[config.mk]
export PLATFORM = asap7
export DESIGN_NAME = layer2_argmax
export DESIGN_NICKNAME = d
export VERILOG_FILES = /design/src/rtl/nn_pkg.sv /design/src/rtl/ternary_mac_acc.sv /design/src/rtl/layer2_argmax.sv
export SDC_FILE = /design/constraint.sdc
export NUM_CORES = 1
export LEC_CHECK = 0
export ABC_CLOCK_PERIOD_IN_PS = 405
export BUFFER_PORTS_ARGS = -buffer_cell BUFx4_ASAP7_75t_R
export CELL_PAD_IN_SITES_DETAIL_PLACEMENT = 0
export CELL_PAD_IN_SITES_GLOBAL_PLACEMENT = 1
export CORE_MARGIN = 1.2
export CORE_UTILIZATION = 35
export CORNER = TC
export CTS_CLUSTER_SIZE = 40
export DETAILED_ROUTE_END_ITERATION = 6
export GPL_TIMING_DRIVEN = 0
export MAX_ROUTING_LAYER = M5
export PLACE_DENSITY_LB_ADDON = 0.1
export RECOVER_POWER = 100
export SLEW_MARGIN = 20
export SYNTH_ARGS = -nofsm -noshare
export SYNTH_HDL_FRONTEND = slang
export SYNTH_HIERARCHICAL = 1
export SYNTH_MINIMUM_KEEP_SIZE = 0
export SYNTH_SLANG_ARGS = --single-unit
[constraint.sdc]
# times in ps, capacitances in fF
create_clock -name clk -period 405 [get_ports clk]
set_clock_uncertainty 10 [all_clocks]
set_input_delay 0 -clock clk [delete_from_list [all_inputs] [get_ports clk]]
set_output_delay 0 -clock clk [all_outputs]
set_load 2 [all_outputs]
[src/rtl/nn_pkg.sv]
// Shared types and helpers for the ternary network layers.
// Ternary codes, the ternary product, the bias sign-extend and the layer sizes.
package nn_pkg;

  localparam int N_L1_OUT = 48;
  localparam int N_L2_OUT = 10;

  localparam logic [1:0] TERN_POS  = 2'b01;
  localparam logic [1:0] TERN_NEG  = 2'b11;
  localparam logic [1:0] TERN_ZERO = 2'b00;

  typedef enum logic [2:0] {
    L2_IDLE,
    L2_WAIT_SRC,
    L2_BIAS,
    L2_ACCUM,
    L2_CMP,
    L2_DONE_ST
  } l2_state_e;

  // Only 01 and 11 carry a value, so bit 0 flags non-zero and
  // bit 1 is the sign; 10 decodes as zero.
  function automatic logic signed [1:0] tern_mul(
    input logic [1:0] w,
    input logic [1:0] a
  );
    if (!(w[0] & a[0])) return 2'sb00;
    return (w[1] ^ a[1]) ? 2'sb11 : 2'sb01;
  endfunction

  // Wide enough for any accumulator width; callers truncate.
  function automatic logic signed [15:0] sext_bias(
    input logic [3:0] b
  );
    return {{12{b[3]}}, b};
  endfunction

endpackage

[src/rtl/ternary_mac_acc.sv]
// Signed accumulator for one ternary neuron: load bias, then add w*a per cycle.
// Ports: clk, rst_n, clr, ld/ld_val, en, w, a -> acc.
module ternary_mac_acc
  import nn_pkg::*;
#(
  parameter int ACC_W = 8
) (
  input  logic                    clk,
  input  logic                    rst_n,
  input  logic                    clr,
  input  logic                    ld,
  input  logic signed [ACC_W-1:0] ld_val,
  input  logic                    en,
  input  logic [1:0]              w,
  input  logic [1:0]              a,
  output logic signed [ACC_W-1:0] acc
);

  logic signed [1:0]       prod;
  logic signed [ACC_W-1:0] prod_ext;

  assign prod     = tern_mul(w, a);
  assign prod_ext = {{(ACC_W-2){prod[1]}}, prod};

  always_ff @(posedge clk or negedge rst_n) begin
    if (!rst_n) begin
      acc <= '0;
    end else if (clr) begin
      acc <= '0;
    end else if (ld) begin
      acc <= ld_val;
    end else if (en) begin
      acc <= acc + prod_ext;
    end
  end

endmodule

[src/rtl/layer2_argmax.sv]
// Layer 2: reads 48 layer-1 activations per neuron, runs 10 ternary neurons, keeps argmax.
// Ports: clk, rst_n, start, src_done, src_read_addr/src_read_data, busy, done, class_out, score_out.
module layer2_argmax
  import nn_pkg::*;
#(
  parameter int N_IN  = N_L1_OUT,
  parameter int N_OUT = N_L2_OUT,
  parameter int ACC_W = 8,
  // ROM images: weight k at bits [2k+1:2k], bias n at [4n+3:4n].
  parameter logic [N_OUT*N_IN*2-1:0] W_INIT = '0,
  parameter logic [N_OUT*4-1:0]      B_INIT = '0
) (
  input  logic                    clk,
  input  logic                    rst_n,
  input  logic                    start,
  input  logic                    src_done,
  output logic [5:0]              src_read_addr,
  input  logic [1:0]              src_read_data,
  output logic                    busy,
  output logic                    done,
  output logic [3:0]              class_out,
  output logic signed [ACC_W-1:0] score_out
);

  localparam int W_AW = $clog2(N_OUT*N_IN);

  l2_state_e               state;
  logic [5:0]              in_idx;
  logic [3:0]              out_idx;
  logic [3:0]              best_idx;
  logic signed [ACC_W-1:0] best;
  logic signed [ACC_W-1:0] acc;

  logic [W_AW-1:0]         w_addr;
  logic [1:0]              w_cur;
  logic [3:0]              b_cur;
  logic signed [15:0]      b_ext;
  logic signed [ACC_W-1:0] b_load;
  logic                    accept;
  logic                    take;
  logic                    last_in;
  logic                    last_out;

  // in_idx is only non-zero in ACCUM, so it doubles as the address.
  assign src_read_addr = in_idx;

  assign w_addr = W_AW'(out_idx) * W_AW'(N_IN) + W_AW'(in_idx);
  assign w_cur  = W_INIT[{w_addr, 1'b0} +: 2];
  assign b_cur  = B_INIT[{out_idx, 2'b00} +: 4];
  assign b_ext  = sext_bias(b_cur);
  assign b_load = b_ext[ACC_W-1:0];

  assign accept   = (state == L2_IDLE) && start;
  assign last_in  = (in_idx == 6'(N_IN-1));
  assign last_out = (out_idx == 4'(N_OUT-1));
  // Strict compare: ties keep the earlier (lower) index.
  assign take     = (out_idx == '0) || (acc > best);

  ternary_mac_acc #(
    .ACC_W (ACC_W)
  ) u_mac (
    .clk    (clk),
    .rst_n  (rst_n),
    .clr    (accept),
    .ld     (state == L2_BIAS),
    .ld_val (b_load),
    .en     (state == L2_ACCUM),
    .w      (w_cur),
    .a      (src_read_data),
    .acc    (acc)
  );

  always_ff @(posedge clk or negedge rst_n) begin
    if (!rst_n) begin
      state     <= L2_IDLE;
      in_idx    <= '0;
      out_idx   <= '0;
      best      <= '0;
      best_idx  <= '0;
      busy      <= 1'b0;
      done      <= 1'b0;
      class_out <= '0;
      score_out <= '0;
    end else begin
      unique case (state)
        L2_IDLE: begin
          if (start) begin
            busy    <= 1'b1;
            done    <= 1'b0;
            out_idx <= '0;
            state   <= src_done ? L2_BIAS : L2_WAIT_SRC;
          end
        end
        L2_WAIT_SRC: begin
          if (src_done) state <= L2_BIAS;
        end
        L2_BIAS: begin
          in_idx <= '0;
          state  <= L2_ACCUM;
        end
        L2_ACCUM: begin
          if (last_in) begin
            in_idx <= '0;
            state  <= L2_CMP;
          end else begin
            in_idx <= in_idx + 6'd1;
          end
        end
        L2_CMP: begin
          if (take) begin
            best     <= acc;
            best_idx <= out_idx;
          end
          if (!last_out) begin
            out_idx <= out_idx + 4'd1;
            state   <= L2_BIAS;
          end else begin
            class_out <= take ? out_idx : best_idx;
            score_out <= take ? acc : best;
            done      <= 1'b1;
            busy      <= 1'b0;
            state     <= L2_DONE_ST;
          end
        end
        L2_DONE_ST: begin
          if (!start) begin
            done  <= 1'b0;
            state <= L2_IDLE;
          end
        end
        default: state <= L2_IDLE;
      endcase
    end
  end

endmodule
==> flow_summary.json, run 1 <==
{
  "p_leak_nw": 38.45,
  "p_per_area_nw_per_um2": 12320,
  "synth.most_common_cell": "INVx1",
  "stdcell_area_sq_um": 52.34,
  "power_w": 0.0006450,
  "grt_usage_pct": 7.882,
  "async_flop_share_pct": 100.0,
  "period_share_pct": 92.08,
  "vias": 3125,
  "critical_path_required_ps": 436,
  "rows": 41,
  "switching_share_pct": 43.55,
  "fp.dieArea_sq_um": 186.1,
  "wl_m2_microns": 370,
  "core_area_sq_um": 123.7,
  "vdd_ir_drop_max_mv": 3.965,
  "rsz0062_at_grt": "false",
  "timing.rr.start": "u_mac/acc[4]",
  "end_kind": "register",
  "yosys_warnings": 33,
  "overflow": 0,
  "clk_latency_ps": 59,
  "path_clk_slew_ps": 26,
  "syn_area_per_cell_sq_um": 0.1369,
  "synth_top_cell_by_area": "DFFASRHQNx1",
  "cts_tree": "done",
  "place.gp.congestion": 0.5814,
  "wire_per_inst_microns": 1.745,
  "drt_iter0_markers": 78,
  "p_comb_share_pct": 56.9,
  "syn_to_final_growth_pct": 18.37,
  "outcome": "finished clean",
  "syn_area_sq_um": 44.22,
  "synth_seq_cells": 47,
  "firstDrtPassIters": 2,
  "fin_setup_tns_ps": 0,
  "drt-total-wl_microns": 869,
  "root_buffer": "BUFx4",
  "place_hpwl_microns": 630.2,
  "num_antenna_cells": 0,
  "clkPwrFrac_pct": 10.9,
  "synth-seq-area-share_pct": 40.29,
  "cts_setup_buffers": 0,
  "switching_power_w": 0.0002809,
  "die_x_microns": 13.64,
  "worst_pin_slew_ps": 213.5,
  "hold_violations": 0,
  "vias_per_cell": 6.275,
  "synth_area_leaders": "DFFASRHQNx1 (40%), AO21x1 (6.5%), INVx1 (5.1%), AND3x1 (4.4%), AOI21x1 (4.2%)",
  "crit_start": "u_mac/acc[4]",
  "p_int_w": 0.0003640,
  "ios": 26,
  "synth_cell_types": 40,
  "htree_levels": 2,
  "wl_m4_microns": 45,
  "cts_max_path_buffers": 2,
  "io_buffers": 25,
  "nets": 423,
  "finalSetupViolCount": 0,
  "drv_cap": 0,
  "drc": 0,
  "synthTopCellsByCount": "INVx1 (52), DFFASRHQNx1 (47), AO21x1 (33)",
  "critPathMaxFanout": 10,
  "seqPwrFrac_pct": 32.2,
  "drtAntennaViolNets": 0,
  "hold_class": "primary input to register",
  "netlist.area_leader.share_pct": 40.29,
  "cp-start-kind": "register",
  "grt_start_max_net_pins": 48,
  "cts_buffers": 5,
  "post-route-min-period_ps": 372.9,
  "syn-instance-count": 323,
  "worstSetupPathType": "register to register",
  "slew_headroom_pct": 33.30,
  "drive_above_1_share_pct": 24.52,
  "drv_slew": 0,
  "max_freq_mhz": 2681,
  "cp.arrival_ps": 403,
  "place_area_sq_um": 51.61,
  "die_h_microns": 13.64,
  "grt_pass1_wl_microns": 1436,
  "cts_sinks": 47,
  "start_util_pct": 35.74,
  "m3_wirelength_microns": 431,
  "synth-main-ff-cell": "DFFASRHQNx1",
  "hp-start": "start",
  "grt_pass1_vias": 2954
}
-- cell families (layout without fill, tap and decap cells) --
group	count (synthesis)	after routing	synth area share [%]
compound gates	104	104	26.44
simple gates	84	84	17.57
buf+inv	67	104	8.506
flops	47	47	40.29
xor+xnor	16	16	6.100
other cells	3	59	0.2967
fa+ha+maj	2	2	0.7913
-- state kept, by name (all words and copies together) (netlist names) --
| register | flops |
|---|---|
| done | 1 |
| out_idx | 4 |
| state | 3 |
| best_idx | 4 |
| class_out | 4 |
| u_mac/acc | 8 |
| busy | 1 |
| score_out | 8 |
| src_read_addr | 6 |
| best | 8 |
-- area by class of cell --
class | instances | area, sq um
fillers | 696 | 71.40
multi-input cells | 206 | 22.45
well taps | 82 | 2.391
repair buffers | 30 | 2.916
flip-flops and latches | 47 | 17.82
inverters | 54 | 2.479
plain buffers | 13 | 1.050
clock buffers | 6 | 0.5832
tie cells | 59 | 2.581
clock inverters | 1 | 0.07290
-- power groups by stage --
| stage | clock, W | combinational, W | sequential, W |
|---|---|---|---|
| 6_report | 0.0000701 | 0.000367 | 0.000208 |
| 5_1_grt | 0.0000768 | 0.000390 | 0.000212 |
| 2_1_floorplan | 0 | 0.000332 | 0.000203 |
| 4_1_cts | 0.0000723 | 0.000376 | 0.000208 |
| 3_5_place_dp | 0 | 0.000374 | 0.000212 |
| 3_3_place_gp | 0 | 0.000373 | 0.000212 |
-- per-stage QoR --
step | setup WS [ps] | instances | hold WS [ps] | util, %
floorplan | 66.53 | 379 | -31.16 | -
global placement | 36.84 | 486 | 18.61 | 41.71
detailed placement | 36.61 | 486 | 17.54 | 41.71
CTS | 40.70 | 498 | 4.788 | 42.54
global route | 16.02 | 498 | 4.409 | 42.30
finish | 32.07 | 498 | 5.502 | 42.30
-- metal layers --
metal / global-route usage, % / up-vias / share of wire [%]
M1: - / 1219 / -
M2: 13.94 / 1793 / 43
M3: 12.43 / 98 / 50
M4: 1.436 / 15 / 5.2
M5: 1.598 / 0 / 2.4
M6: - / 0 / 0
M7: - / - / 0
-- cells in the final DEF (no fill, tap or decap), types with 3 or more instances in the layout --
cell type	count
BUFx4	30
AO22x1	13
XNOR2x1	5
OR4x1	4
AO21x1	33
AO32x1	5
XNOR2x2	5
BUFx2	16
TIEHIx1	47
NOR2x1	8
OA22x2	3
OR3x1	12
XOR2x1	4
NAND2x1	7
OA211x2	6
DFFASRHQNx1	47
AND3x1	22
AND2x2	10
OR2x2	7
INVx1	52
OAI21x1	12
TIELOx1	12
OA21x2	8
AND4x1	10
AOI21x1	16
-- worst paths after layout --
kind                                      to  slack [ps]  depth (start not counted)
min in group asynchronous               done           8                          3
worst min register to register  class_out[1]          45                          1
max in group asynchronous            best[4]         334                          3
worst max register to register  class_out[2]          32                          8
worst min-delay path                    done           6                          5
worst max-delay path            class_out[2]          32                          8
-- critical path: stages (launching register included) --
cell and delay (ps):
DFFASRHQNx1 83, INVx1 36, XOR2x2 43, AND4x1 36
AOI22x1 21, AO21x2 42, BUFx2 36, OR3x1 37
OAI21x1 9
-- repair_timing --
action	4_1_cts	5_1_grt
endpoints found under the hold margin	50	0
hold buffers	5	0
resized for setup	0	0
Power figures use the tool's default switching activity.
==> inputs of run 2 (changes only) <==
--- a/config.mk
+++ b/config.mk
@@ -6,7 +6,6 @@
 export NUM_CORES = 1
 export LEC_CHECK = 0
 export ABC_CLOCK_PERIOD_IN_PS = 405
-export BUFFER_PORTS_ARGS = -buffer_cell BUFx4_ASAP7_75t_R
 export CELL_PAD_IN_SITES_DETAIL_PLACEMENT = 0
 export CELL_PAD_IN_SITES_GLOBAL_PLACEMENT = 1
 export CORE_MARGIN = 1.2
@@ -14,6 +13,7 @@
 export CORNER = TC
 export CTS_CLUSTER_SIZE = 40
 export DETAILED_ROUTE_END_ITERATION = 6
+export DONT_BUFFER_PORTS = 1
 export GPL_TIMING_DRIVEN = 0
 export MAX_ROUTING_LAYER = M5
 export PLACE_DENSITY_LB_ADDON = 0.1
==> flow_summary.json, run 2 (same netlist as run 1, synthesis figures left out) <==
{
  "clk_latency_ps": 58,
  "fin_ws_ps": 25.14,
  "io_buffers": 0,
  "place.gp.congestion": 0.5707,
  "m3_wirelength_microns": 412,
  "stdcell_area_sq_um": 50.42,
  "cts_buffers": 5,
  "drv_slew": 0,
  "critPathMaxFanout": 10,
  "core_area_sq_um": 123.7,
  "fp.dieArea_sq_um": 186.1,
  "drc": 0,
  "cp.arrival_ps": 411,
  "max_freq_mhz": 2633,
  "worstSetupPathType": "register to register",
  "syn_to_final_growth_pct": 14.01,
  "nets": 404,
  "worstPathCellList": "INVx1 -> XOR2x2 -> AND4x1 -> AO221x2 -> AO21x1 -> NAND2x1 -> BUFx6f -> OAI21x1",
  "path_clk_slew_ps": 26,
  "cts_tree": "done",
  "overflow": 0,
  "critical-path-slowest-cell": "DFFASRHQNx1",
  "grt_usage_pct": 7.882,
  "cts_max_path_buffers": 2,
  "die_h_microns": 13.64,
  "firstDrtPassIters": 2,
  "rows": 41,
  "wl_m2_microns": 385,
  "vias_per_cell": 6.392,
  "cts.repair.resized": 0,
  "reg.largest.list": "best: 8 flops, score_out: 8 flops, u_mac/acc: 8 flops",
  "cts_sinks": 47,
  "outcome": "finished clean",
  "layout_commonest_cell": "INVx1",
  "vdd_ir_drop_max_mv": 4.072,
  "crit_start": "u_mac/acc[4]",
  "drtAntennaViolNets": 0,
  "drt_iter0_markers": 98,
  "wl_m4_microns": 51,
  "rsz0062_at_grt": "false",
  "r2r_end": "best[2]",
  "place_area_sq_um": 49.06,
  "grt_start_max_net_pins": 48,
  "vias": 3062,
  "wire_per_inst_microns": 1.818,
  "drt-total-wl_microns": 871,
  "slew_headroom_pct": 34.25,
  "cts-hold-fix-buffers": 11,
  "grt_pass1_vias": 2823,
  "hold_class": "primary input to asynchronous set/reset pin",
  "grt_pass1_wl_microns": 1410,
  "p_leak_nw": 34.41,
  "ios": 26,
  "end_kind": "register",
  "start_util_pct": 35.74,
  "worst_pin_slew_ps": 210.4,
  "cts_setup_buffers": 0,
  "hold-worst-slack_ps": 4.140,
  "reg2reg_depth": 8,
  "drive_above_1_share_pct": 20.91,
  "fillers": 696,
  "critical_path_required_ps": 436,
  "hold_violations": 0,
  "die_x_microns": 13.64,
  "root_buffer": "BUFx4",
  "num_antenna_cells": 0,
  "fin_setup_tns_ps": 0,
  "dp_slack_ps": 36.29,
  "cp-start-kind": "register",
  "final_cell_mix": "INVx1 (52), DFFASRHQNx1 (47), TIEHIx1 (47), AO21x1 (34), AND3x1 (22)",
  "place_hpwl_microns": 627.5,
  "drv_cap": 0,
  "timing.rr.start": "u_mac/acc[4]",
  "cpPeakStageDelay_ps": 84,
  "regToRegSetupSlack_ps": 25,
  "finalSetupViolCount": 0,
  "htree_levels": 2,
  "p_per_area_nw_per_um2": 12840,
  "period_share_pct": 93.79,
  "post-route-min-period_ps": 379.9
}
## run 2: changes by cell type in the layout (fill, tap and decap cells not counted)
cell	change
AO21x2	-1
BUFx4	-25
AO21x1	+1
NOR2x1	-1
NOR2x2	+1
BUFx2	+4
BUFx6f	+2
## run 2: worst max-delay path, delay by kind of cell (launching register included)
family | cells | cell delay [ps]
compound gates | 3 | 98
xor+xnor | 1 | 43
buf+inv | 2 | 66
flops | 1 | 84
simple gates | 2 | 58
## run 2: routing by layer
layer | part of all wire [%] | vias up | GRT usage [%]
M7 | 0 | - | -
M6 | 0 | 0 | -
M5 | 2.5 | 0 | 1.620
M4 | 5.9 | 15 | 2.219
M3 | 47 | 96 | 11.59
M2 | 44 | 1769 | 14.20
M1 | - | 1182 | -
## run 2: per-stage QoR
stage | util, % | power (W) | cells
after global placement | 39.65 | 0.0005762 | 461
after global routing | 40.74 | 0.0006804 | 479
after CTS | 40.83 | 0.0006546 | 479
after floorplan | - | 0.0005347 | 379
after detailed placement | 39.65 | 0.0005774 | 461
final | 40.74 | 0.0006471 | 479
## run 2: how the worst max path moves through the flow
stage / endpoint / slack [ps] / cells past startpoint
6_report: best[2] / 25 / 8
5_1_grt: class_out[2] / 13 / 8
4_1_cts: class_out[1] / 37 / 8
3_5_place_dp: class_out[1] / 36 / 8
3_3_place_gp: class_out[2] / 36 / 8
2_1_floorplan: class_out[1] / 67 / 8
## run 2: final cells by class
cell class | count | area [sq um] | area share, %
plain buffers | 13 | 1.196 | 2.371
clock buffers | 6 | 0.5832 | 1.157
multi-input cells | 206 | 22.50 | 44.62
flip-flops and latches | 47 | 17.82 | 35.34
well taps | 82 | 2.391 | 4.743
clock inverters | 1 | 0.07290 | 0.1446
repair buffers | 11 | 0.8019 | 1.591
tie cells | 59 | 2.581 | 5.119
inverters | 54 | 2.479 | 4.916
## run 2: where the power goes
group / total, W / leakage [nW] / switching, W / internal [W]
combinational: 0.000368 / 26.4 / 0.000187 / 0.000181
clock: 0.0000705 / 0.742 / 0.0000445 / 0.0000260
sequential: 0.000208 / 7.25 / 0.0000521 / 0.000156
total: 0.000647 / 34.4 / 0.000284 / 0.000363
==> inputs of run 3 (changes only) <==
--- a/config.mk
+++ b/config.mk
@@ -9,9 +9,9 @@
 export CELL_PAD_IN_SITES_DETAIL_PLACEMENT = 0
 export CELL_PAD_IN_SITES_GLOBAL_PLACEMENT = 1
 export CORE_MARGIN = 1.2
-export CORE_UTILIZATION = 35
+export CORE_UTILIZATION = 51
 export CORNER = TC
-export CTS_CLUSTER_SIZE = 40
+export CTS_CLUSTER_SIZE = 8
 export DETAILED_ROUTE_END_ITERATION = 6
 export DONT_BUFFER_PORTS = 1
 export GPL_TIMING_DRIVEN = 0
==> flow_summary.json, run 3 (same netlist as run 1, synthesis figures left out) <==
{
  "seqPwrFrac_pct": 32.4,
  "drt-total-wl_microns": 795,
  "die_h_microns": 11.71,
  "switching_power_w": 0.0002813,
  "finalSetupViolCount": 0,
  "clk_latency_ps": 56,
  "grt_start_max_net_pins": 48,
  "cts_buffers": 5,
  "post-route-min-period_ps": 376.4,
  "fillers": 479,
  "drive_above_1_share_pct": 20.91,
  "path_clk_slew_ps": 41,
  "p_per_area_nw_per_um2": 12850,
  "htree_levels": 2,
  "period_share_pct": 92.95,
  "start_util_pct": 53.75,
  "hold-worst-slack_ps": 3.133,
  "overflow": 0,
  "regArea_sq_um": 17.82,
  "cp.arrival_ps": 405,
  "cts_setup_buffers": 0,
  "max_freq_mhz": 2656,
  "rsz0062_at_grt": "false",
  "cts_tree": "done",
  "grt_pass1_wl_microns": 1324,
  "drtAntennaViolNets": 0,
  "ios": 26,
  "multiInputGateArea_sq_um": 22.45,
  "clkPwrFrac_pct": 10.7,
  "slew_headroom_pct": 35.70,
  "grt_usage_pct": 9.401,
  "worstSetupPathType": "register to register",
  "num_antenna_cells": 0,
  "die_x_microns": 11.71,
  "core_area_sq_um": 82.27,
  "final_cell_mix": "INVx1 (52), DFFASRHQNx1 (47), TIEHIx1 (47), AO21x1 (33), BUFx2 (25)",
  "cts_max_path_buffers": 2,
  "rows": 33,
  "drt_iter0_markers": 116,
  "vias_per_cell": 6.594,
  "fp.dieArea_sq_um": 137.1,
  "firstDrtPassIters": 4,
  "place_hpwl_microns": 586.7,
  "layout_commonest_cell": "INVx1",
  "io_buffers": 0,
  "cts.repair.resized": 0,
  "hold_class": "primary input to asynchronous set/reset pin",
  "fin_setup_tns_ps": 0,
  "critPathMaxFanout": 10,
  "p_int_w": 0.0003594,
  "crit_start": "u_mac/acc[4]",
  "instances_no_fill": 463,
  "outcome": "finished clean",
  "drv_slew": 0,
  "critical-path-slowest-cell": "DFFASRHQNx1",
  "crit_buf_inv": 2,
  "wire_per_inst_microns": 1.717,
  "worst_pin_slew_ps": 205.8,
  "timing.rr.start": "u_mac/acc[4]",
  "m3_wirelength_microns": 406,
  "cpPeakStageDelay_ps": 88,
  "p_leak_nw": 34.22,
  "vdd_ir_drop_max_mv": 3.177,
  "switching_share_pct": 43.90,
  "wl_m4_microns": 51,
  "cts-hold-fix-buffers": 11,
  "vias": 3053,
  "final_util_pct": 60.59,
  "crit_family": "compound AO/OA/AOI/OAI gates",
  "dp.cells": 445,
  "p_comb_share_pct": 56.9,
  "reg.largest.list": "best: 8 flops, score_out: 8 flops, u_mac/acc: 8 flops",
  "drv_cap": 0,
  "root_buffer": "BUFx2",
  "top_layer_used": "M5",
  "cp-start-kind": "register",
  "wl_m2_microns": 322,
  "end_kind": "register",
  "nets": 404,
  "place.gp.congestion": 0.6272,
  "grt_pass1_vias": 2836,
  "cts_sinks": 47,
  "critical_path_required_ps": 434,
  "hold_violations": 0,
  "syn_to_final_growth_pct": 12.73,
  "worstPathCellList": "INVx1 -> XOR2x2 -> AND4x1 -> AO221x2 -> AO21x2 -> BUFx2 -> OR3x1 -> OAI21x1",
  "drc": 0
}
## run 3: cell types whose count changed in the layout (fill, tap and decap cells not counted)
cell,delta
INVx5,+1
AO21x2,+1
INVx3,-1
BUFx2,+5
BUFx6f,-1
BUFx10,+1
AO21x1,-1
BUFx4,-5
NOR2x1,+1
NOR2x2,-1
## run 3: path summary, 6_finish.rpt
kind / to / slack [ps] / cells after the start
worst max-delay path: class_out[2] / 29 / 8
worst min-delay path: u_mac/acc[4] / 3 / 3
worst max register to register: class_out[2] / 29 / 8
worst min register to register: class_out[2] / 44 / 1
max in group asynchronous: u_mac/acc[3] / 342 / 3
min in group clk: state[0] / 9 / 6
## run 3: layout make-up
class,count,area share [%]
buffer,13,2.252
clock buffer,6,1.141
clock inverter,1,0.2047
inverter,54,4.972
multi-input combinational,206,45.04
sequential,47,35.74
tap,66,3.861
tie,59,5.177
timing repair buffer,11,1.609
## run 3: worst reg2reg max path: cells and delay by family, from the launching register on
kind	cells	stage delay [ps]
AOI/OAI and AO/OA	3	90
xor gates and xnor gates	1	34
buffers and inverters	2	79
DFF	1	88
and+or+nand+nor	2	59
## run 3: metal layers
metal / vias to the layer above / GRT usage (%)
M1: 1186 / -
M2: 1733 / 16.74
M3: 115 / 15.00
M4: 19 / 1.872
M5: 0 / 1.388
M6: 0 / -
M7: - / -
## run 3: metrics by stage
step | worst slack, ps | instance area (sq um) | total power (W)
floorplan | 66.53 | 46.67 | 0.0005347
global placement | 41.03 | 48.60 | 0.0005699
detailed placement | 39.65 | 48.60 | 0.0005731
CTS | 37.10 | 50.07 | 0.0006464
global route | 16.10 | 49.85 | 0.0006684
finish | 28.56 | 49.85 | 0.0006408
## run 3: power groups by stage
stage	clock [W]	combinational [W]	sequential (W)
after floorplan	0	0.000332	0.000203
after global placement	0	0.000359	0.000211
after detailed placement	0	0.000361	0.000212
after CTS	0.0000702	0.000369	0.000207
after global routing	0.0000731	0.000384	0.000211
final	0.0000688	0.000365	0.000207
